File: config.mk
export PLATFORM = ihp-sg13g2
export DESIGN_NAME = memcache_key_packer
export DESIGN_NICKNAME = d
export VERILOG_FILES = /design/src/rtl/memcache_key_packer.sv
export SDC_FILE = /design/constraint.sdc
export NUM_CORES = 1
export LEC_CHECK = 0
export ABC_AREA = 0
export BUFFER_PORTS_ARGS = -buffer_cell sg13g2_buf_2
export CELL_PAD_IN_SITES_DETAIL_PLACEMENT = 1
export CELL_PAD_IN_SITES_GLOBAL_PLACEMENT = 2
export CORE_UTILIZATION = 30
export CTS_BUF_LIST = sg13g2_buf_8
export CTS_CLUSTER_DIAMETER = 120
export CTS_CLUSTER_SIZE = 4
export DETAILED_ROUTE_END_ITERATION = 16
export PLACE_DENSITY = 0.69
export SLEW_MARGIN = 10
export SYNTH_ARGS = -nofsm -noshare
export SYNTH_HDL_FRONTEND = slang
export SYNTH_SLANG_ARGS = --single-unit
export TNS_END_PERCENT = 30
File: constraint.sdc
create_clock -name CLK -period 2.7 [get_ports CLK]
set_clock_uncertainty 0.15 [all_clocks]
set_input_delay 0.54 -clock CLK [delete_from_list [all_inputs] [get_ports CLK]]
set_output_delay 0.54 -clock CLK [all_outputs]
set_load 0.05 [all_outputs]
File: src/rtl/memcache_key_packer.sv
// Packs a byte-serial memcache key into three little-endian 32-bit words plus length/overflow flag.
// One cycle from the accepted last byte to out_valid; input stalls (in_ready=0) while a key is presented.
module memcache_key_packer #(
   parameter int MAX_LEN = 12
) (
   input  logic        CLK,
   input  logic        RST,
   input  logic        in_valid,
   input  logic [7:0]  in_data,
   input  logic        in_last,
   output logic        in_ready,
   output logic        out_valid,
   input  logic        out_ready,
   output logic [7:0]  key_length,
   output logic [31:0] k0,
   output logic [31:0] k1,
   output logic [31:0] k2,
   output logic        key_err
);

   typedef enum logic [1:0] {
      COLLECT = 2'd0,
      DRAIN   = 2'd1,
      OUT     = 2'd2
   } state_t;

   state_t      state_q, state_d;
   logic [7:0]  cnt_q, cnt_d;
   logic [95:0] key_q, key_d;
   logic        err_q, err_d;

   logic        byte_acc;
   logic [7:0]  cnt_inc;
   logic        at_max;
   logic [6:0]  bit_idx;

   // Handshake outputs are masked during reset so nothing transfers while RST is high.
   assign in_ready  = !RST && (state_q != OUT);
   assign out_valid = !RST && (state_q == OUT);

   assign byte_acc = in_valid && in_ready;
   assign cnt_inc  = (cnt_q == 8'hFF) ? 8'hFF : cnt_q + 8'd1;
   assign at_max   = ({1'b0, cnt_q} + 9'd1) == 9'(MAX_LEN);
   assign bit_idx  = {cnt_q[3:0], 3'b000};

   always_comb begin
      state_d = state_q;
      cnt_d   = cnt_q;
      key_d   = key_q;
      err_d   = err_q;
      case (state_q)
         COLLECT: begin
            if (byte_acc) begin
               if (cnt_q < 8'(MAX_LEN)) begin
                  key_d[bit_idx +: 8] = in_data;
               end
               cnt_d = cnt_inc;
               if (in_last) begin
                  state_d = OUT;
                  err_d   = 1'b0;
               end else if (at_max) begin
                  state_d = DRAIN;
               end
            end
         end
         DRAIN: begin
            // Overflow bytes are only counted; the packed words keep the first MAX_LEN bytes.
            if (byte_acc) begin
               cnt_d = cnt_inc;
               if (in_last) begin
                  state_d = OUT;
                  err_d   = 1'b1;
               end
            end
         end
         OUT: begin
            if (out_ready) begin
               state_d = COLLECT;
               cnt_d   = 8'd0;
               key_d   = 96'd0;
               err_d   = 1'b0;
            end
         end
         default: begin
            state_d = COLLECT;
         end
      endcase
   end

   always_ff @(posedge CLK) begin
      if (RST) begin
         state_q <= COLLECT;
         cnt_q   <= 8'd0;
         key_q   <= 96'd0;
         err_q   <= 1'b0;
      end else begin
         state_q <= state_d;
         cnt_q   <= cnt_d;
         key_q   <= key_d;
         err_q   <= err_d;
      end
   end

   assign key_length = cnt_q;
   assign k0         = key_q[31:0];
   assign k1         = key_q[63:32];
   assign k2         = key_q[95:64];
   assign key_err    = err_q;

endmodule

==> results of run 1 <==
path summary, 6_finish.rpt:
path / start / to / slack (ns) / cells past startpoint
worst min register to register: key_q[95] / key_q[95] / 0.14 / 2
worst max-delay path: RST / key_q[2] / 0.77 / 7
worst min-delay path: key_q[95] / key_q[95] / 0.14 / 2
worst max register to register: key_length[3] / key_q[2] / 0.87 / 6
power breakdown:
group          internal (mW)  switching, mW
clock                  0.465          0.399
sequential              2.15        0.00346
combinational         0.0470          0.123
total                   2.67          0.526
worst max-delay path: stages:
cell and delay, ns:
buf_2 0.07, nand2b_2 0.12, nor4_2 0.33, nand4_1 0.49, buf_1 0.22, nand3_1 0.08
o21ai_1 0.06
cells by family (layout without fill, tap and decap cells):
family | Yosys count | count (layout) | share of synthesized area
AND/OR/NAND/NOR | 268 | 268 | 0.234
flip-flops | 107 | 107 | 0.524
buffers and inverters | 68 | 194 | 0.0579
AO/OA/AOI/OAI | 66 | 66 | 0.0646
multiplexers | 65 | 65 | 0.118
other | 1 | 107 | 0.000726
cell usage after synthesis, types with 2 or more instances:
cell,instances
a21o_1,2
a21oi_1,11
a21oi_2,3
a22oi_1,10
and2_1,19
and3_1,2
buf_1,31
buf_2,17
buf_4,8
dfrbpq_1,107
inv_1,11
mux2_1,65
nand2_1,23
nand2b_1,12
nand3_1,31
nand3b_1,2
nand4_1,8
nor2_1,73
nor2_2,2
nor2b_1,78
nor2b_2,2
nor3_1,5
nor4_1,3
o21ai_1,39
or2_1,2
layout make-up:
class,instances,share of cell area
inverter,11,0.00496
sequential,107,0.435
clock inverter,5,0.00226
multi-input combinational,399,0.346
timing repair buffer,161,0.115
tie,107,0.0644
clock buffer,17,0.0332
cells in the final DEF (no fill, tap or decap), drive strengths merged, types with 4 or more instances in the layout:
cell type / count
a21oi: 14
a22oi: 10
and2: 19
buf: 178
dfrbpq: 107
inv: 16
mux2: 65
nand2: 23
nand2b: 13
nand3: 31
nand4: 8
nor2: 75
nor2b: 80
nor3: 6
nor4: 4
o21ai: 39
tiehi: 107
metal layers:
| layer | vias to the layer above | GRT usage | share of wire |
|---|---|---|---|
| Metal5 | - | 0 | 0 |
| Metal4 | 0 | 0 | 0.0090 |
| Metal3 | 58 | 0.125 | 0.48 |
| Metal2 | 2075 | 0.168 | 0.51 |
| Metal1 | 2343 | - | - |
flip-flops by register name, summed over array words and instances (netlist names):
register,flops
key_err,1
key_length,8
key_q,96
state_q,2
through the flow:
| stage | setup slack, ns | hold slack [ns] | std cells |
|---|---|---|---|
| 5_1_grt | 0.713 | 0.160 | 807 |
| 6_report | 0.770 | 0.140 | 807 |
| 2_1_floorplan | 0.638 | 0.221 | 681 |
| 3_3_place_gp | 0.601 | 0.128 | 785 |
| 3_5_place_dp | 0.563 | 0.132 | 785 |
| 4_1_cts | 0.820 | 0.142 | 807 |
==> reports/metrics.yaml, run 1 <==
status:
  status: "finished with violations"
  violations: "max-fanout violations"
setup_path:
  criticalPathCategory: "input pin to flop"
  critical_path_arrival_ns: 1.90
  endpoint_kind: "flop"
  crit_fanout: 7
  required_ns: 2.67
  start_kind: "input pin"
cts:
  cts_tree: "built"
  ctsResizeCount: 0
  cts_setup_buffers: 0
  cts_buffer_depth: 2
  postCtsHoldBufs: 0
  clkSinkCount: 107
  clock-root-buffer: "buf_8"
  cts.htree.levels: 4
  cts-buffers-inserted: 17
  clk_pin_slew_worst_paths_ns: 0.03
  clock_latency_ns: 0.24
pwr:
  leakage_nw: 1250
  ir_worst_vdd_uv: 3500
  total_power_mw: 3.19
  power.density_mw_per_mm2: 265
sta:
  rsz0062_at_grt: "false"
  drv_slew: 0
  hold_violations: 0
  min_period_over_period: 0.715
  fin_setup_tns_ns: 0
  drv_fanout: 1
  max-slew-margin-rel: 0.776
  tightest_slew_ns: 0.562
  setup_viol: 0
  max_freq_mhz: 518
  period_minus_slack_ns: 1.93
die:
  initial_core_util: 0.309
  die_h_um: 218
  n_tap_cell: 0
  ios: 120
  die_area_mm2: 0.0473
  row_count: 47
  fp.coreArea_mm2: 0.0323
  fp.dieW_um: 218
routing:
  drtPass1Iterations: 4
  wl_metal2_um: 13100
  viasPerCell: 5.55
  drt_iter0_markers: 152
  wl_per_cell_um: 31.8
  wl_metal4_um: 231
  wl_um: 25700
  metal3_length_um: 12400
  drc: 0
  vias: 4476
  ant_nets: 0
finish:
  final_nets: 817
  seq_area_mm2: 0.00524
  nFillCells: 2304
  drive_gt1_frac: 0.185
  fin_area_mm2: 0.0121
  area_growth_pct: 20.7
  antenna_cells: 0
  final_util: 0.373
  multi_input_comb_area_mm2: 0.00417
global_route:
  grt-ovfl-total: 0
  grt_pass1_vias: 4968
  grt_pass1_wl_um: 38100
  antenna_found_initial: 0
  grt_usage: 0.0723
  grt_max_degree: 17
synthesis:
  ys_seq_area_frac: 0.524
  yosysTopAreaCellShare: 0.524
  synthCells: 575
  synth_top_area_cell: "dfrbpq_1"
  ys_ff_latch: 107
  synth_area_leaders: "dfrbpq_1, mux2_1, nor2b_1"
  synth_area_mm2: 0.0100
  synthFlopType: "dfrbpq_1"
  syn_avg_cell_area_um2: 17.4
  ys.warnings.count: 1
  synth_cell_types: 34
place:
  dpl.hpwl_um: 20100
  dpl_cell_area_mm2: 0.0116
  gp_congestion: 0.549
  port_buffers: 119
hold_path:
  hold_path_class: "flop to flop"
flow_run:
  maxCapViolations: 0
No activity file was read; power rests on OpenSTA's default activity.
==> run 2: changes to the inputs <==
ABC_AREA = 1   (was 0)
PLACE_DENSITY = 0.75   (was 0.69)
clock period = 1.65 ns   (was 2.7 ns; I/O delays follow)
==> run 2 against run 1 <==
Against the previous run:
- the flow still finishes with violations (max-fanout violations)
- first-iteration DRC count is 44% higher
- hold slack better by 0.0099 ns
- non-clock buffer count is 47 higher
- wire length is 3.7% higher
- synthesized cell count is 38% higher
- final cell count is 34% higher
- sequential share of layout area is 4.0 points lower
- largest power group unchanged
- highest routed layer unchanged
==> reports/metrics.yaml, run 2 <==
global_route:
  grt_max_degree: 17
  grt-ovfl-total: 0
  antenna_found_initial: 0
  grt_pass1_vias: 6190
  grt_usage: 0.0708
  grt_pass1_wl_um: 41600
sta:
  tightest_slew_ns: 0.226
  worst_slack_ns: 0.114
  hold_violations: 0
  min_period_over_period: 0.931
  rsz0062_at_grt: "true"
  max_freq_mhz: 651
  drv_fanout: 1
  period_minus_slack_ns: 1.54
  drv_slew: 0
  setup_viol: 0
  max-slew-margin-rel: 0.910
cts:
  clkSinkCount: 107
  cts_tree: "built"
  clk_pin_slew_worst_paths_ns: 0.04
  clock-root-buffer: "buf_8"
  cts.htree.levels: 4
  cts_buffer_depth: 2
  cts-buffers-inserted: 17
  clock_latency_ns: 0.23
  postCtsHoldBufs: 0
place:
  port_buffers: 119
  gp_congestion: 0.485
  dpl_worst_slack_ns: 0.0411
  place_inst: 1051
  dpl_cell_area_mm2: 0.0128
  dpl.hpwl_um: 21800
synthesis:
  synth_area_mm2: 0.0110
  ys_seq_area_frac: 0.479
  syn_avg_cell_area_um2: 13.8
  synthCells: 795
  synth_area_leaders: "dfrbpq_1, nand2_1, nor2_1"
  synth_top_area_cell: "dfrbpq_1"
  synth_cell_types: 27
  ys.warnings.count: 1
  synthTopCellsByCount: "nand2_1, nor2_1, dfrbpq_1"
  ys_ff_latch: 107
  synthFlopType: "dfrbpq_1"
  yosysTopAreaCellShare: 0.479
  synth.most_common_cell: "nand2_1"
die:
  die_h_um: 226
  die_area_mm2: 0.0511
  row_count: 50
  fp.dieW_um: 226
  initial_core_util: 0.304
  fp.coreArea_mm2: 0.0360
  ios: 120
  n_tap_cell: 0
setup_path:
  criticalPathCategory: "flop to flop"
  start_kind: "flop"
  crit_fanout: 8
  endpoint_kind: "flop"
  required_ns: 1.61
  critical_path_arrival_ns: 1.50
  reg2reg_slack_ns: 0.11
finish:
  top_register: "key_q"
  fin_area_mm2: 0.0133
  drive_gt1_frac: 0.193
  antenna_cells: 0
  largest_register_ffs: 96
  final_cells: 1081
  final_nets: 1091
  area_growth_pct: 21.5
  final_common_cell: "nand2_1"
  final_util: 0.369
  final_cell_mix: "nand2_1, nor2_1, buf_2, tiehi, dfrbpq_1"
routing:
  drtPass1Iterations: 4
  wl_per_cell_um: 24.6
  ant_nets: 0
  viasPerCell: 5.07
  wl_metal4_um: 154
  wl_um: 26600
  drt_iter0_markers: 219
  metal3_length_um: 12900
  wl_metal2_um: 13600
  drc: 0
  vias: 5482
pwr:
  ir_worst_vdd_uv: 25000
  leakage_nw: 1350
  power.density_mw_per_mm2: 426
  total_power_mw: 5.66
status:
  violations: "max-fanout violations"
  status: "finished with violations"
flow_run:
  maxCapViolations: 0
hold_path:
  hold_path_class: "input pin to flop"
[run 2: changes by cell type after synthesis, moves of 10 or more]
cell / delta
nand3_1: -11
buf_1: -20
nand2b_1: -10
nor2_2: +11
nand2_2: +21
nor2b_1: -51
nor2_1: +110
a21oi_1: +29
and2_1: -19
o21ai_1: -32
nand2_1: +237
buf_8: +15
inv_1: +12
mux2_1: -65
[run 2: timing repair]
action	in CTS	in global routing
setup buffers	0	8
setup endpoints to repair	0	67
resized for setup	0	17
[run 2: final cells by class]
cell class                      count  area, µm²
Fill cell                        2758      22700
Sequential cell                   107       5250
Multi-Input combinational cell    607       4860
Timing Repair Buffer              208       1820
Tie cell                          107        777
Clock buffer                       17        401
Inverter                           30        180
Clock inverter                      5       27.2
[run 2: final timing paths]
| path | from | to | cells past startpoint |
|---|---|---|---|
| worst min register to register | key_err | key_err | 2 |
| worst max register to register | key_length[1] | key_q[76] | 10 |
| worst max-delay path | key_length[1] | key_q[76] | 10 |
| worst min-delay path | in_data[7] | key_q[7] | 3 |
[run 2: through the flow]
stage / setup TNS, ns / hold WS [ns]
6_report: 0 / 0.150
5_1_grt: -0.266 / 0.137
4_1_cts: 0 / 0.128
3_5_place_dp: 0 / 0.148
3_3_place_gp: 0 / 0.143
2_1_floorplan: 0 / 0.169
[run 2: cells by family (layout without fill, tap and decap cells)]
kind of cell           after synthesis  after routing  share of synthesized area
flip-flops                         107            107                      0.479
AO/OA/AOI/OAI                       51             51                     0.0434
XOR/XNOR                             2              2                    0.00265
AND/OR/NAND/NOR                    554            554                      0.395
other                                1            107                   0.000663
buffers and inverters               80            260                     0.0802
[run 2: per-layer routing]
layer | global-route usage | share of wire | vias up
Metal4 | 0 | 0.0058 | 0
Metal2 | 0.164 | 0.51 | 2451
Metal1 | - | - | 2999
Metal5 | 0 | 0 | -
Metal3 | 0.123 | 0.48 | 32
[run 2: worst max-delay path, stage by stage (launching register included)]
cell and delay, ns:
dfrbpq_1 0.25, nor2_2 0.11, nand3_1 0.07, buf_2 0.14, nand2_1 0.19, buf_2 0.15, nor2_1 0.09, nand2_1 0.09
nand2_1 0.06, nand2_1 0.06, nor2_1 0.06
[run 2: report_power, final]
group          internal [mW]  switching, mW
clock                  0.761          0.648
sequential              3.61         0.0275
combinational          0.181          0.436
total                   4.55           1.11
==> run 3: changes to the inputs <==
PLACE_DENSITY = 0.72   (was 0.75)
clock period = 1.9 ns   (was 1.65 ns; I/O delays follow)
==> run 3 against run 2 <==
Against the previous run:
- the flow still finishes with violations (max-fanout violations)
- clock-buffer cell count did not move
- total power fell by 13%
- final cell count fell by 1.6%
- critical endpoint is now out_valid
- largest power group unchanged
==> reports/metrics.yaml, run 3 (synthesis results as in run 2) <==
place:
  dpl_cell_area_mm2: 0.0127
  place_inst: 1042
  dpl_worst_slack_ns: 0.180
  dpl.hpwl_um: 21500
  port_buffers: 119
  gp_congestion: 0.488
finish:
  largest_register_ffs: 96
  drive_gt1_frac: 0.179
  final_nets: 1074
  final_cell_mix: "nand2_1, nor2_1, buf_2, dfrbpq_1, tiehi"
  final_cells: 1064
  top_register: "key_q"
  area_growth_pct: 19.5
  antenna_cells: 0
  final_common_cell: "nand2_1"
  fin_area_mm2: 0.0131
die:
  row_count: 50
  die_area_mm2: 0.0511
  fp.dieW_um: 226
  die_h_um: 226
  n_tap_cell: 0
  fp.coreArea_mm2: 0.0360
  ios: 120
  initial_core_util: 0.304
cts:
  cts_buffer_depth: 2
  clock-root-buffer: "buf_8"
  cts_tree: "built"
  cts_setup_buffers: 0
  ctsResizeCount: 0
  cts-buffers-inserted: 17
  clkSinkCount: 107
  clk_pin_slew_worst_paths_ns: 0.03
  clock_latency_ns: 0.24
  postCtsHoldBufs: 0
  cts.htree.levels: 4
sta:
  max-slew-margin-rel: 0.864
  drv_slew: 0
  worst_slack_ns: 0.166
  hold_violations: 0
  fin_setup_tns_ns: 0
  period_minus_slack_ns: 1.73
  max_freq_mhz: 577
  rsz0062_at_grt: "false"
  min_period_over_period: 0.912
  tightest_slew_ns: 0.342
  setup_viol: 0
  drv_fanout: 1
setup_path:
  reg2reg_slack_ns: 0.23
  criticalPathCategory: "flop to output pin"
  required_ns: 1.37
  crit_fanout: 8
  start_kind: "flop"
  reg2reg_from: "key_length[1]"
  endpoint_kind: "output pin"
  r2r-end: "key_q[45]"
  startpoint: "state_q[1]"
  critical_path_arrival_ns: 1.20
  crit_end: "out_valid"
  r2r_cells: 9
global_route:
  antenna_found_initial: 0
  grt_max_degree: 17
  grt_usage: 0.0706
  grt_pass1_wl_um: 41100
  grt-ovfl-total: 0
  grt_pass1_vias: 6124
status:
  violations: "max-fanout violations"
  status: "finished with violations"
routing:
  vias: 5431
  wl_per_cell_um: 25.0
  drc: 0
  metal3_length_um: 13100
  wl_um: 26600
  drt_iter0_markers: 185
  viasPerCell: 5.10
  wl_metal4_um: 170
  wl_metal2_um: 13300
  ant_nets: 0
  drtPass1Iterations: 4
pwr:
  ir_worst_vdd_uv: 24100
  leakage_nw: 1370
  total_power_mw: 4.93
  power.density_mw_per_mm2: 376
flow_run:
  maxCapViolations: 0
hold_path:
  hold_path_class: "flop to flop"
==> run 3: changes by cell type in the layout (fill, tap and decap cells not counted), sizes merged <==
cell  before  now
buf      225  208
==> run 3: critical path: stages (launching register included) <==
cell and delay [ns]:
dfrbpq_1 0.25, nand2_2 0.17, buf_1 0.18, nor2_1 0.17
buf_2 0.20
==> run 3: power breakdown <==
group	internal (mW)	switching (mW)	total (mW)
registers	3.13	0.0235	3.15
logic	0.147	0.373	0.520
clock network	0.662	0.592	1.26
==> run 3: routing by layer <==
| metal | track usage | share of wire |
|---|---|---|
| Metal3 | 0.124 | 0.49 |
| Metal2 | 0.161 | 0.50 |
| Metal4 | 0 | 0.0064 |
| Metal5 | 0 | 0 |
==> run 3: cell type report <==
type | instances | area, µm²
Clock buffer | 17 | 401
Clock inverter | 5 | 27.2
Fill cell | 2734 | 22900
Inverter | 30 | 180
Multi-Input combinational cell | 607 | 4830
Sequential cell | 107 | 5240
Tie cell | 107 | 777
Timing Repair Buffer | 191 | 1640
==> run 3: how the worst min path moves through the flow <==
stage	from	to	slack [ns]	depth (start not counted)
final	key_q[46]	key_q[46]	0.16	2
after global routing	in_data[4]	key_q[4]	0.17	3
after CTS	key_q[46]	key_q[46]	0.16	2
after detailed placement	key_q[93]	key_q[93]	0.15	2
after global placement	key_q[46]	key_q[46]	0.15	2
after floorplan	state_q[0]	state_q[0]	0.17	2
==> run 3: per-stage QoR <==
| step | hold WS (ns) | utilization |
|---|---|---|
| floorplan | 0.169 | - |
| global placement | 0.146 | 0.352 |
| detailed placement | 0.146 | 0.352 |
| CTS | 0.159 | 0.363 |
| global route | 0.167 | 0.363 |
| finish | 0.156 | 0.363 |
